--- src/rtl/cp0_compare_timer.sv ---
// CP0 Compare register and timer-interrupt sequencer (IDLE -> PENDING -> SERVICED).
// Optional lost-match counter enabled by defining CP0_TIMER_MISS_CNT_EN.
module cp0_compare_timer #(
  parameter logic [31:0] COMPARE_RST = 32'hFFFF_FFFF,
  parameter int unsigned IRQ_LINE    = 7
) (
  input  logic        clk,
  input  logic        reset,
  input  logic [31:0] count,
  input  logic        count_write,
  input  logic        compare_write,
  input  logic [31:0] compare_in,
  input  logic        status_ie,
  input  logic        status_exl,
  input  logic        status_im,
  input  logic        irq_ack,
  output logic [31:0] compare,
  output logic        ti,
  output logic        irq_req,
  output logic [2:0]  ip_idx,
  output logic [7:0]  miss_cnt
);

  typedef enum logic [1:0] {
    IDLE     = 2'd0,
    PENDING  = 2'd1,
    SERVICED = 2'd2
  } state_t;

  localparam logic [2:0] IP_IDX = 3'(IRQ_LINE);

  state_t      state_q, state_d;
  logic [31:0] compare_q, compare_d;
  logic        eq_q, eq_d;
  logic        eq;
  logic        match;

  // Edge-detected equality: a Count parked on Compare fires only once.
  always_comb begin
    eq    = (count == compare_q);
    match = eq & ~eq_q & ~count_write & ~compare_write;
  end

  // A Compare write re-arms with eq_q set, so a Compare equal to the
  // current Count waits for Count to leave and come back.
  always_comb begin
    compare_d = compare_q;
    eq_d      = eq;
    if (compare_write) begin
      compare_d = compare_in;
      eq_d      = 1'b1;
    end
  end

  always_ff @(posedge clk) begin
    if (reset) begin
      state_q   <= IDLE;
      compare_q <= COMPARE_RST;
      eq_q      <= 1'b1;
    end else begin
      state_q   <= state_d;
      compare_q <= compare_d;
      eq_q      <= eq_d;
    end
  end

  always_comb begin
    state_d = state_q;
    if (compare_write) begin
      state_d = IDLE;
    end else begin
      case (state_q)
        IDLE:     if (match) state_d = PENDING;
        PENDING:  if (irq_ack && irq_req) state_d = SERVICED;
        SERVICED: state_d = SERVICED;
        default:  state_d = IDLE;
      endcase
    end
  end

  always_comb begin
    ti      = (state_q != IDLE);
    irq_req = (state_q == PENDING) & status_ie & status_im & ~status_exl;
  end

  assign compare = compare_q;
  assign ip_idx  = IP_IDX;

`ifdef CP0_TIMER_MISS_CNT_EN
  logic [7:0] miss_cnt_q, miss_cnt_d;
  logic       lost_match;

  function automatic logic [7:0] sat_inc8(input logic [7:0] v);
    return (v == 8'hFF) ? v : v + 8'd1;
  endfunction

  always_comb begin
    lost_match = match & (state_q != IDLE);
    miss_cnt_d = miss_cnt_q;
    if (compare_write) begin
      miss_cnt_d = 8'h00;
    end else if (lost_match) begin
      miss_cnt_d = sat_inc8(miss_cnt_q);
    end
  end

  always_ff @(posedge clk) begin
    if (reset) begin
      miss_cnt_q <= 8'h00;
    end else begin
      miss_cnt_q <= miss_cnt_d;
    end
  end

  assign miss_cnt = miss_cnt_q;
`else
  assign miss_cnt = 8'h00;
`endif

endmodule

--- config.mk ---
export PLATFORM = asap7
export DESIGN_NAME = cp0_compare_timer
export DESIGN_NICKNAME = d
export VERILOG_FILES = /design/src/rtl/cp0_compare_timer.sv
export SDC_FILE = /design/constraint.sdc
export NUM_CORES = 1
export LEC_CHECK = 0
export CAP_MARGIN = 0
export CORE_MARGIN = 2
export CORE_UTILIZATION = 46
export CORNER = TC
export CTS_CLUSTER_SIZE = 24
export DETAILED_ROUTE_END_ITERATION = 10
export DONT_BUFFER_PORTS = 1
export MAX_ROUTING_LAYER = M5
export PLACE_DENSITY_LB_ADDON = 0.05
export SLEW_MARGIN = 20
export SYNTH_ARGS = -nofsm -noshare
export SYNTH_HDL_FRONTEND = slang
export SYNTH_SLANG_ARGS = --single-unit
--- constraint.sdc ---
# times in ps, capacitances in fF
create_clock -name clk -period 710 [get_ports clk]
set_clock_uncertainty 5 [all_clocks]
set_input_delay 35.5 -clock clk [delete_from_list [all_inputs] [get_ports clk]]
set_output_delay 35.5 -clock clk [all_outputs]
set_load 2 [all_outputs]
==> load_flow_metrics.sql, run 1 <==
INSERT INTO impl_metrics (metric_group, metric, value, unit) VALUES
('status', 'outcome', 'completed', ''),
('place', 'buffer_ports.inserted', '0', ''),
('sta', 'fmax', '3900', 'MHz'),
('critical_path', 'setup.worst_path.class', 'register to register', ''),
('sta', 'timing.final.crit_share', '36.1', '%'),
('clock_tree', 'clk_pin_slew', '33', 'ps'),
('pwr', 'ir_worst_vdd', '0.000880', 'V'),
('final_layout', 'area_growth_syn_to_layout', '13.2', '%'),
('pwr', 'power.static_leakage', '26.1', 'nW'),
('clock_tree', 'cts_tree', 'done', ''),
('synthesis', 'synth_area', '29.5', 'sq um'),
('final_layout', 'fin_util', '53.7', '%'),
('drt', 'detail_route.vias_per_cell', '5.54', ''),
('drt', 'detail_route.wl_per_cell', '2.04', 'um'),
('synthesis', 'number_of_distinct_library_cell_variants_in_the_gate_level_netlist_after_synthesis', '19', ''),
('pwr', 'ratio_of_total_power_to_cell_area', '3710', 'mW/mm^2'),
('die', 'die_height', '12.0', 'um'),
('die', 'fp.coreArea', '62.2', 'sq um'),
('sta', 'final_max_slew_viol_count', '0', ''),
('global_route', 'grt_util_m3', '8.74', '%'),
('clock_tree', 'cts_root_buffer', 'BUFx2', ''),
('drt', 'drt.antenna.violating_nets', '0', ''),
('synthesis', 'synthTopCellsByArea', 'DFFHQNx1, NAND2x1, AO21x1, XOR2x2, OR2x2', ''),
('clock_tree', 'tritoncts.num_buffers', '5', ''),
('job', 'number_of_max_capacitance_violations_reported', '0', ''),
('hold_path', 'worst_hold_path_type', 'primary input to register', ''),
('die', 'placementRows', '29', ''),
('drt', 'routed-via-count', '1845', ''),
('die', 'io_pins', '117', ''),
('die', 'die_w', '12.0', 'um'),
('drt', 'drt_pass1_iterations', '2', ''),
('critical_path', 'critPathLaunchType', 'register', ''),
('global_route', 'global_route.peak_usage_layer', 'M2', ''),
('sta', 'slew_headroom', '61.6', '%'),
('global_route', 'track_usage', '7.38', '%'),
('sta', 'setup_viol', '0', ''),
('place', 'routability_cong', '0.583', ''),
('sta', 'totalNegativeSetupSlack', '0', 'ps'),
('synthesis', 'yosys_most_used_dff', 'DFFHQNx1', ''),
('synthesis', 'synthesis_stage_register_bit_count', '35', ''),
('sta', 'unrepaired_setup_endpoints_after_global_routing', 'false', ''),
('final_layout', 'diodes', '0', ''),
('clock_tree', 'number_of_buffers_on_the_longest_clock_path', '2', ''),
('synthesis', 'synthesis.instances', '244', ''),
('final_layout', 'multiInputGateArea', '16.1', 'sq um'),
('sta', 'timing.final.crit_period', '257', 'ps'),
('synthesis', 'synth_area_leader_cell', 'DFFHQNx1', ''),
('die', 'design.die.area', '144', 'sq um'),
('global_route', 'grt_pass1_vias', '1897', ''),
('clock_tree', 'h-tree-depth', '2', ''),
('drt', 'totalWireLength', '679', 'um'),
('final_layout', 'num-nets-final', '347', ''),
('synthesis', 'synth_largest_type_area_fraction', '34.6', '%'),
('sta', 'final_hold_viol_count', '0', ''),
('synthesis', 'ys.warnings.count', '1', ''),
('synthesis', 'post_synth_most_frequent_cells', 'INVx1, DFFHQNx1, NAND2x1', ''),
('clock_tree', 'cts.sink_count', '35', ''),
('critical_path', 'timing.critical_path.fanout_max', '3', ''),
('final_layout', 'n_fill_cell', '338', ''),
('global_route', 'pin_count_of_the_biggest_net_entering_global_routing', '36', ''),
('synthesis', 'avgSynthCellArea', '0.121', 'sq um'),
('synthesis', 'asyncSetResetFlopFracSynth', '0', '%'),
('clock_tree', 'clock_latency_at_the_later_pin_of_the_worst_skew_pair', '51', 'ps'),
('critical_path', 'critical_path_required', '746', 'ps'),
('die', 'floorplan.initialDensity', '47.5', '%'),
('clock_tree', 'number_of_gates_resized_after_cts', '0', ''),
('final_layout', 'layout-drive-gt1-share', '35.6', '%'),
('global_route', 'grt-ovfl-total', '0', ''),
('global_route', 'groute.layer.m4.usage', '4.40', '%'),
('place', 'hpwl', '557', 'um'),
('drt', 'drtIter0Drc', '67', ''),
('clock_tree', 'cts-hold-fix-buffers', '34', ''),
('global_route', 'grt_first_pass_wirelength', '1030', 'um'),
('sta', 'timing_worst_slew_pin_value', '123', 'ps'),
('critical_path', 'critPathArrivalTime', '293', 'ps'),
('clock_tree', 'cts_post_setup_buffers_inserted', '0', ''),
('synthesis', 'synth.most_common_cell', 'INVx1', ''),
('critical_path', 'r2r_slack', '453', 'ps'),
('synthesis', 'synth.yosys.seq_area_share', '34.6', '%'),
('global_route', 'global_route.usage.m2', '10.6', '%'),
('critical_path', 'crit_path_end_kind', 'register', ''),
('final_layout', 'layout.area.seq', '10.2', 'sq um'),
('drt', 'drc', '0', '');
## kinds of logic after synthesis
kind of cell / synth area share (%)
simple gates: 26.6
buf+inv: 10.5
flops: 34.6
compound gates: 9.84
xor+xnor: 18.1
other cells: 0.297
## area by class of cell
cell class	count	share of cell area, %
clock buffer	7	2.05
inverter	36	4.76
multi-input combinational	150	48.2
sequential	35	30.6
tap	58	5.07
tie	11	1.44
timing repair buffer	36	7.90
## worst max-delay path: stages (launching register included)
cell and delay [ps]:
DFFHQNx1 71, XOR2x1 28, AND4x1 38, AND5x1 42, AND4x1 38, AO21x2 24
## metal layers
metal  vias up  routed length, um
M1         761                  -
M7           -                  0
M5           0                 97
M2         880                244
M6           0                  0
M3         140                246
M4          64                 91
## registers in the layout, indices dropped and copies added, names as in the netlist
register	cells
state_q	2
eq_q	1
compare	32
## layout by cell type (no fill, tap or decap), types with 3 or more instances in the layout
cell type	n
OR2x2	31
NOR2x1	3
TIEHIx1	3
NAND2x1	33
BUFx2	40
DFFHQNx1	35
AND2x2	3
INVx1	35
XOR2x2	17
AND5x1	4
AO21x1	32
AND3x1	3
AND4x1	5
TIELOx1	8
XOR2x1	15
## final timing paths
kind	startpoint	endpoint	depth (start not counted)
worst max-delay path	compare[5]$_SDFFE_PP1P_	state_q[0]$_SDFFE_PP0P_	5
worst min-delay path	irq_ack	state_q[1]$_SDFFE_PP0P_	3
worst max register to register	compare[5]$_SDFFE_PP1P_	state_q[0]$_SDFFE_PP0P_	5
worst min register to register	compare[25]$_SDFFE_PP1P_	compare[25]$_SDFFE_PP1P_	2
## report_power, final
| group | switching (mW) | internal (mW) | total, mW |
|---|---|---|---|
| clock | 0.0189 | 0.0156 | 0.0346 |
| sequential | 0.00355 | 0.0609 | 0.0644 |
| combinational | 0.0110 | 0.0139 | 0.0249 |
| total | 0.0335 | 0.0904 | 0.124 |
## through the flow
stage	total power, mW	worst slack [ps]	std cells	hold WS (ps)	area, sq um
CTS	0.125	450	332	2.21	33.3
global route	0.128	446	333	0.0290	33.4
global placement	0.0875	451	291	39.4	30.2
floorplan	0.0882	477	253	44.9	29.9
finish	0.124	453	333	5.51	33.4
detailed placement	0.0876	453	291	39.8	30.2
Power figures use the tool's default switching activity.
==> run 2, diff against run 1 <==
==> constraint.sdc (replaced) <==
# times in ps, capacitances in fF
create_clock -name clk -period 220 [get_ports clk]
set_clock_uncertainty 5 [all_clocks]
set_input_delay 11 -clock clk [delete_from_list [all_inputs] [get_ports clk]]
set_output_delay 11 -clock clk [all_outputs]
set_load 2 [all_outputs]
==> run 2 against run 1 <==
Compared with the run above:
- the run now ends with negative setup slack unresolved
- combinational power increased to 4.5 times the previous value
- wire length is 11% higher
- register-to-register slack got worse by 470 ps
- first-iteration DRC count shrank 24%
- sequential power grew to 3.2 times the previous value
- critical endpoint unchanged
- maximum frequency is 8.7% higher
- clock-buffer cell count rose by 1
- final area is 19% higher
- die area unchanged
- non-clock buffer count rose by 79
- cell count rose by 24%
- via count increased by 22%
- critical path type unchanged
- largest cell class unchanged
==> load_flow_metrics.sql, run 2 (synthesized netlist as in run 1, its figures left out) <==
INSERT INTO impl_metrics (metric_group, metric, value, unit) VALUES
('drt', 'routed-via-count', '2243', ''),
('sta', 'setup_viol', '2', ''),
('critical_path', 'r2r_slack', '-16', 'ps'),
('hold_path', 'whs_endpoint', 'state_q[1]$_SDFFE_PP0P_', ''),
('global_route', 'track_usage', '8.41', '%'),
('final_layout', 'diodes', '0', ''),
('final_layout', 'top_library_cells_by_usage_in_the_layout_fill_and_taps_aside', 'BUFx2, BUFx3, INVx1, DFFHQNx1, NAND2x1', ''),
('critical_path', 'cpPeakStageDelay', '65', 'ps'),
('critical_path', 'timing.critical_path.fanout_max', '2', ''),
('drt', 'totalWireLength', '752', 'um'),
('hold_path', 'hp-start', 'status_ie', ''),
('place', 'hpwl', '606', 'um'),
('die', 'die_height', '12.0', 'um'),
('die', 'io_pins', '117', ''),
('final_layout', 'layout-drive-gt1-share', '50.1', '%'),
('critical_path', 'critPathLaunchType', 'register', ''),
('final_layout', 'largest_reg_flops', '32', ''),
('die', 'placementRows', '29', ''),
('pwr', 'ir_worst_vdd', '0.00259', 'V'),
('clock_tree', 'cts_root_buffer', 'BUFx2', ''),
('hold_path', 'holdPathStages', '4', ''),
('clock_tree', 'cts_tree', 'done', ''),
('status', 'violations', 'negative setup slack', ''),
('sta', 'timing.final.crit_period', '236', 'ps'),
('clock_tree', 'number_of_buffers_on_the_longest_clock_path', '2', ''),
('critical_path', 'crit_path_end_kind', 'register', ''),
('critical_path', 'rr_endpoint', 'state_q[0]$_SDFFE_PP0P_', ''),
('die', 'floorplan.initialDensity', '47.5', '%'),
('final_layout', 'mostFrequentLayoutCell', 'BUFx2', ''),
('pwr', 'power.static_leakage', '35.0', 'nW'),
('drt', 'detail_route.vias_per_cell', '5.43', ''),
('global_route', 'grt-ovfl-total', '0', ''),
('die', 'fp.coreArea', '62.2', 'sq um'),
('status', 'outcome', 'complete, but fails checks', ''),
('clock_tree', 'tritoncts.num_buffers', '5', ''),
('critical_path', 'worstRegToRegCells', '5', ''),
('die', 'design.die.area', '144', 'sq um'),
('global_route', 'grt_pass1_vias', '2330', ''),
('job', 'number_of_max_capacitance_violations_reported', '0', ''),
('sta', 'slew_headroom', '60.4', '%'),
('pwr', 'ratio_of_total_power_to_cell_area', '10700', 'mW/mm^2'),
('critical_path', 'setup.worst_path.class', 'register to register', ''),
('sta', 'fmax', '4240', 'MHz'),
('place', 'buffer_ports.inserted', '0', ''),
('global_route', 'pin_count_of_the_biggest_net_entering_global_routing', '35', ''),
('place', 'routability_cong', '0.600', ''),
('sta', 'timing.final.crit_share', '107', '%'),
('critical_path', 'critical_path.most_common_cell', 'AND4x1', ''),
('drt', 'drc', '0', ''),
('clock_tree', 'cts.sink_count', '35', ''),
('global_route', 'grt_first_pass_wirelength', '1190', 'um'),
('clock_tree', 'h-tree-depth', '2', ''),
('drt', 'drt_pass1_iterations', '2', ''),
('critical_path', 'sequence_of_cells_on_the_critical_path', 'XOR2x1, AND4x1, AND5x1, AND4x1, AO21x2', ''),
('drt', 'drtIter0Drc', '51', ''),
('critical_path', 'timing.critical_path.slowest_stage_cell', 'DFFHQNx1', ''),
('drt', 'detail_route.wl_per_cell', '1.82', 'um'),
('final_layout', 'area_growth_syn_to_layout', '34.7', '%'),
('sta', 'final_hold_viol_count', '0', ''),
('hold_path', 'worst_hold_path_type', 'primary input to register', ''),
('clock_tree', 'clock_latency_at_the_later_pin_of_the_worst_skew_pair', '52', 'ps'),
('critical_path', 'critPathArrivalTime', '270', 'ps'),
('sta', 'hold_ws', '4.88', 'ps'),
('final_layout', 'num-nets-final', '426', ''),
('sta', 'fin_ws', '-16.0', 'ps'),
('clock_tree', 'clk_pin_slew', '33', 'ps'),
('final_layout', 'fin_util', '63.9', '%'),
('die', 'die_w', '12.0', 'um'),
('sta', 'unrepaired_setup_endpoints_after_global_routing', 'true', ''),
('drt', 'drt.antenna.violating_nets', '0', ''),
('sta', 'final_max_slew_viol_count', '0', ''),
('critical_path', 'critical_path_required', '254', 'ps'),
('critical_path', 'start_of_the_worst_register_to_register_path', 'compare[29]$_SDFFE_PP1P_', ''),
('sta', 'timing_worst_slew_pin_value', '127', 'ps'),
('final_layout', 'n_fill_cell', '359', '');
run 2: metal layers:
metal / wire [um] / GRT usage (%) / up-vias
M4: 106 / 4.78 / 69
M2: 248 / 11.6 / 1114
M6: 0 / - / 0
M3: 308 / 11.3 / 142
M7: 0 / - / -
M1: - / - / 918
M5: 89 / 4.46 / 0
run 2: report_power, final:
| part | leakage, nW | total, mW | internal (mW) | switching (mW) |
|---|---|---|---|---|
| combinational | 26.6 | 0.113 | 0.0671 | 0.0463 |
| sequential | 7.71 | 0.204 | 0.196 | 0.00728 |
| clock | 0.682 | 0.106 | 0.0441 | 0.0621 |
| total | 35.0 | 0.423 | 0.308 | 0.116 |
run 2: area by class of cell:
cell class                      count  area, sq um  share of cell area (%)
Multi-Input combinational cell    150         16.1                    40.5
Sequential cell                    35         10.2                    25.7
Timing Repair Buffer              115         8.98                    22.6
Tap cell                           58         1.69                    4.26
Inverter                           36         1.59                    4.00
Clock buffer                        8        0.671                    1.69
Tie cell                           11        0.481                    1.21
run 2: what timing repair did:
item                                    CTS  global route
resized for setup                         0             0
setup buffers                             1             0
pin swaps                                 3             3
hold buffers                             78             0
endpoints found under the setup margin    2             2
hold endpoints to repair                 35             0
run 2: how the worst max path moves through the flow:
stage	start	end	slack [ps]	cells after the start
after floorplan	compare[20]$_SDFFE_PP1P_	state_q[0]$_SDFFE_PP0P_	-9	5
after global placement	compare[29]$_SDFFE_PP1P_	state_q[0]$_SDFFE_PP0P_	-10	5
after detailed placement	compare[29]$_SDFFE_PP1P_	state_q[0]$_SDFFE_PP0P_	-16	5
after CTS	compare[2]$_SDFFE_PP1P_	state_q[0]$_SDFFE_PP0P_	-19	5
after global routing	compare[2]$_SDFFE_PP1P_	state_q[0]$_SDFFE_PP0P_	-23	5
final	compare[29]$_SDFFE_PP1P_	state_q[0]$_SDFFE_PP0P_	-16	5
run 2: per-stage QoR:
step           power [mW]  cells  setup TNS [ps]  worst slack [ps]  area, sq um
6_report            0.423    413           -30.3             -16.0         39.7
4_1_cts             0.428    413           -36.2             -19.0         39.7
5_1_grt             0.439    413           -44.9             -23.0         39.7
3_5_place_dp        0.298    326           -26.4             -15.6         33.3
2_1_floorplan       0.284    253           -13.4             -9.23         29.9
3_3_place_gp        0.298    326           -14.6             -9.69         33.3
run 2: critical path: cells and delay by family (launching register included):
kind            cells  cell delay [ps]
compound gates      1               22
xor+xnor            1               25
flops               1               65
simple gates        3              107
==> run 3, diff against run 2 <==
--- a/config.mk
+++ b/config.mk
@@ -7,12 +7,11 @@
 export LEC_CHECK = 0
 export CAP_MARGIN = 0
 export CORE_MARGIN = 2
-export CORE_UTILIZATION = 46
+export CORE_UTILIZATION = 28
 export CORNER = TC
 export CTS_CLUSTER_SIZE = 24
 export DETAILED_ROUTE_END_ITERATION = 10
 export DONT_BUFFER_PORTS = 1
-export MAX_ROUTING_LAYER = M5
 export PLACE_DENSITY_LB_ADDON = 0.05
 export SLEW_MARGIN = 20
 export SYNTH_ARGS = -nofsm -noshare
==> run 3 against run 2 <==
Compared with the run above:
- the run still ends with negative setup slack unresolved
- worst setup slack better by 0.13 ps
- clock-buffer cell count unchanged
- register-to-register slack about the same
- sequential cell count unchanged
- global-route usage down 3.6 points
- utilization down 25 points
- non-clock buffer count down 1
- sequential share of layout area down 0.28 points
- sequential power about the same
- maximum frequency about the same
- critical path type unchanged
- critical endpoint unchanged
==> load_flow_metrics.sql, run 3 (synthesized netlist as in run 1, its figures left out) <==
INSERT INTO impl_metrics (metric_group, metric, value, unit) VALUES
('status', 'outcome', 'complete, but fails checks', ''),
('status', 'violations', 'negative setup slack', ''),
('place', 'hpwl', '674', 'um'),
('critical_path', 'critPathArrivalTime', '272', 'ps'),
('hold_path', 'worst_hold_path_type', 'primary input to register', ''),
('drt', 'drt.antenna.violating_nets', '0', ''),
('global_route', 'track_usage', '4.81', '%'),
('final_layout', 'layout-drive-gt1-share', '50.0', '%'),
('die', 'placementRows', '37', ''),
('sta', 'timing.final.crit_period', '236', 'ps'),
('critical_path', 'critical_path_required', '256', 'ps'),
('final_layout', 'mostFrequentLayoutCell', 'BUFx2', ''),
('clock_tree', 'number_of_buffers_on_the_longest_clock_path', '2', ''),
('job', 'number_of_max_capacitance_violations_reported', '0', ''),
('clock_tree', 'cts_tree', 'done', ''),
('drt', 'drtIter0Drc', '11', ''),
('sta', 'timing_worst_slew_pin_value', '135', 'ps'),
('final_layout', 'fin_util', '39.4', '%'),
('drt', 'drc', '0', ''),
('clock_tree', 'cts.sink_count', '35', ''),
('final_layout', 'diodes', '0', ''),
('pwr', 'ir_worst_vdd', '0.00296', 'V'),
('sta', 'timing.final.crit_share', '107', '%'),
('clock_tree', 'h-tree-depth', '2', ''),
('critical_path', 'timing.critical_path.slowest_stage_cell', 'DFFHQNx1', ''),
('final_layout', 'top_library_cells_by_usage_in_the_layout_fill_and_taps_aside', 'BUFx2, INVx1, DFFHQNx1', ''),
('final_layout', 'largest_reg_flops', '32', ''),
('place', 'routability_cong', '0.517', ''),
('drt', 'detail_route.wl_per_cell', '1.93', 'um'),
('drt', 'detail_route.vias_per_cell', '5.10', ''),
('final_layout', 'n_fill_cell', '573', ''),
('critical_path', 'crit_path_end_kind', 'register', ''),
('global_route', 'grt-ovfl-total', '0', ''),
('die', 'design.die.area', '203', 'sq um'),
('critical_path', 'critPathLaunchType', 'register', ''),
('drt', 'routed-via-count', '2184', ''),
('clock_tree', 'clock_latency_at_the_later_pin_of_the_worst_skew_pair', '52', 'ps'),
('sta', 'setup_viol', '2', ''),
('die', 'io_pins', '117', ''),
('sta', 'slew_headroom', '57.8', '%'),
('final_layout', 'num-nets-final', '425', ''),
('sta', 'final_max_slew_viol_count', '0', ''),
('critical_path', 'cpPeakStageDelay', '65', 'ps'),
('clock_tree', 'cts_root_buffer', 'BUFx2', ''),
('pwr', 'power.static_leakage', '35.0', 'nW'),
('place', 'placed_cell_area', '33.7', 'sq um'),
('global_route', 'pin_count_of_the_biggest_net_entering_global_routing', '35', ''),
('global_route', 'grt_first_pass_wirelength', '1220', 'um'),
('critical_path', 'critical_path.most_common_cell', 'AND4x1', ''),
('pwr', 'ratio_of_total_power_to_cell_area', '10600', 'mW/mm^2'),
('clock_tree', 'tritoncts.num_buffers', '5', ''),
('die', 'die_w', '14.3', 'um'),
('sta', 'fin_ws', '-15.9', 'ps'),
('critical_path', 'sequence_of_cells_on_the_critical_path', 'XOR2x1, AND4x1, AND5x1, AND4x1, AO21x2', ''),
('critical_path', 'timing.critical_path.buf_inv', '0', ''),
('drt', 'drt_pass1_iterations', '3', ''),
('drt', 'totalWireLength', '827', 'um'),
('critical_path', 'timing.critical_path.fanout_max', '2', ''),
('clock_tree', 'clk_pin_slew', '34', 'ps'),
('final_layout', 'final_area', '40.2', 'sq um'),
('critical_path', 'setup.worst_path.class', 'register to register', ''),
('die', 'die_height', '14.3', 'um'),
('final_layout', 'area_growth_syn_to_layout', '36.1', '%'),
('die', 'fp.coreArea', '102', 'sq um'),
('die', 'floorplan.initialDensity', '28.9', '%'),
('sta', 'fmax', '4240', 'MHz'),
('place', 'buffer_ports.inserted', '0', ''),
('critical_path', 'critical_path.top_delay_family', 'simple AND/OR/NAND/NOR gates', ''),
('global_route', 'grt_pass1_vias', '2266', ''),
('sta', 'final_hold_viol_count', '0', ''),
('sta', 'unrepaired_setup_endpoints_after_global_routing', 'true', '');
-- run 3: cell types whose count changed in the layout (fill, tap and decap cells not counted), sizes merged --
| cell | before | now |
|---|---|---|
| BUF | 123 | 122 |
-- run 3: layout make-up --
class,instances,area (sq um),share of cell area [%]
multi-input cells,150,16.1,40.1
flip-flops and latches,35,10.2,25.4
inverters,36,1.59,3.96
clock buffers,8,0.671,1.67
tie cells,11,0.481,1.20
well taps,74,2.16,5.37
repair buffers,114,8.95,22.3
-- run 3: repair_timing --
| item | 4_1_cts | 5_1_grt |
|---|---|---|
| hold endpoints to repair | 35 | 0 |
| pin swaps | 3 | 1 |
| setup buffers | 1 | 0 |
| resized for setup | 0 | 0 |
| endpoints found under the setup margin | 2 | 2 |
| hold buffers | 78 | 0 |
-- run 3: metrics by stage --
| step | hold WS, ps | TNS (ps) | instances | total power, mW | worst slack, ps |
|---|---|---|---|---|---|
| after CTS | 3.22 | -35.0 | 428 | 0.431 | -18.1 |
| after detailed placement | 16.0 | -28.3 | 341 | 0.299 | -16.2 |
| after floorplan | 20.4 | -13.4 | 253 | 0.284 | -9.23 |
| after global placement | 15.6 | -19.9 | 341 | 0.299 | -12.3 |
| final | 5.88 | -30.2 | 428 | 0.425 | -15.9 |
| after global routing | 2.79 | -45.4 | 428 | 0.442 | -23.2 |
-- run 3: worst paths after layout --
path                                           endpoint  depth (start not counted)                      from  slack (ps)
worst max-delay path            state_q[0]$_SDFFE_PP0P_                          5  compare[26]$_SDFFE_PP1P_         -16
worst min-delay path            state_q[0]$_SDFFE_PP0P_                          4                 status_ie           6
worst max register to register  state_q[0]$_SDFFE_PP0P_                          5  compare[26]$_SDFFE_PP1P_         -16
worst min register to register  state_q[0]$_SDFFE_PP0P_                          2           eq_q$_SDFF_PP1_          72
-- run 3: per-layer routing --
layer	up-vias	global-route usage, %	routed length [um]
M7	-	0	0
M5	0	3.78	100
M1	917	-	-
M6	0	0	0
M4	76	3.41	100
M3	142	8.18	328
M2	1049	8.69	297
-- run 3: worst min-delay path, delay by kind of cell --
family,cells,cell delay (ps)
simple gates,3,50
compound gates,1,20
-- run 3: report_power, final --
group / switching [mW] / internal [mW]
clock network: 0.0640 / 0.0440
registers: 0.00730 / 0.196
logic: 0.0466 / 0.0669
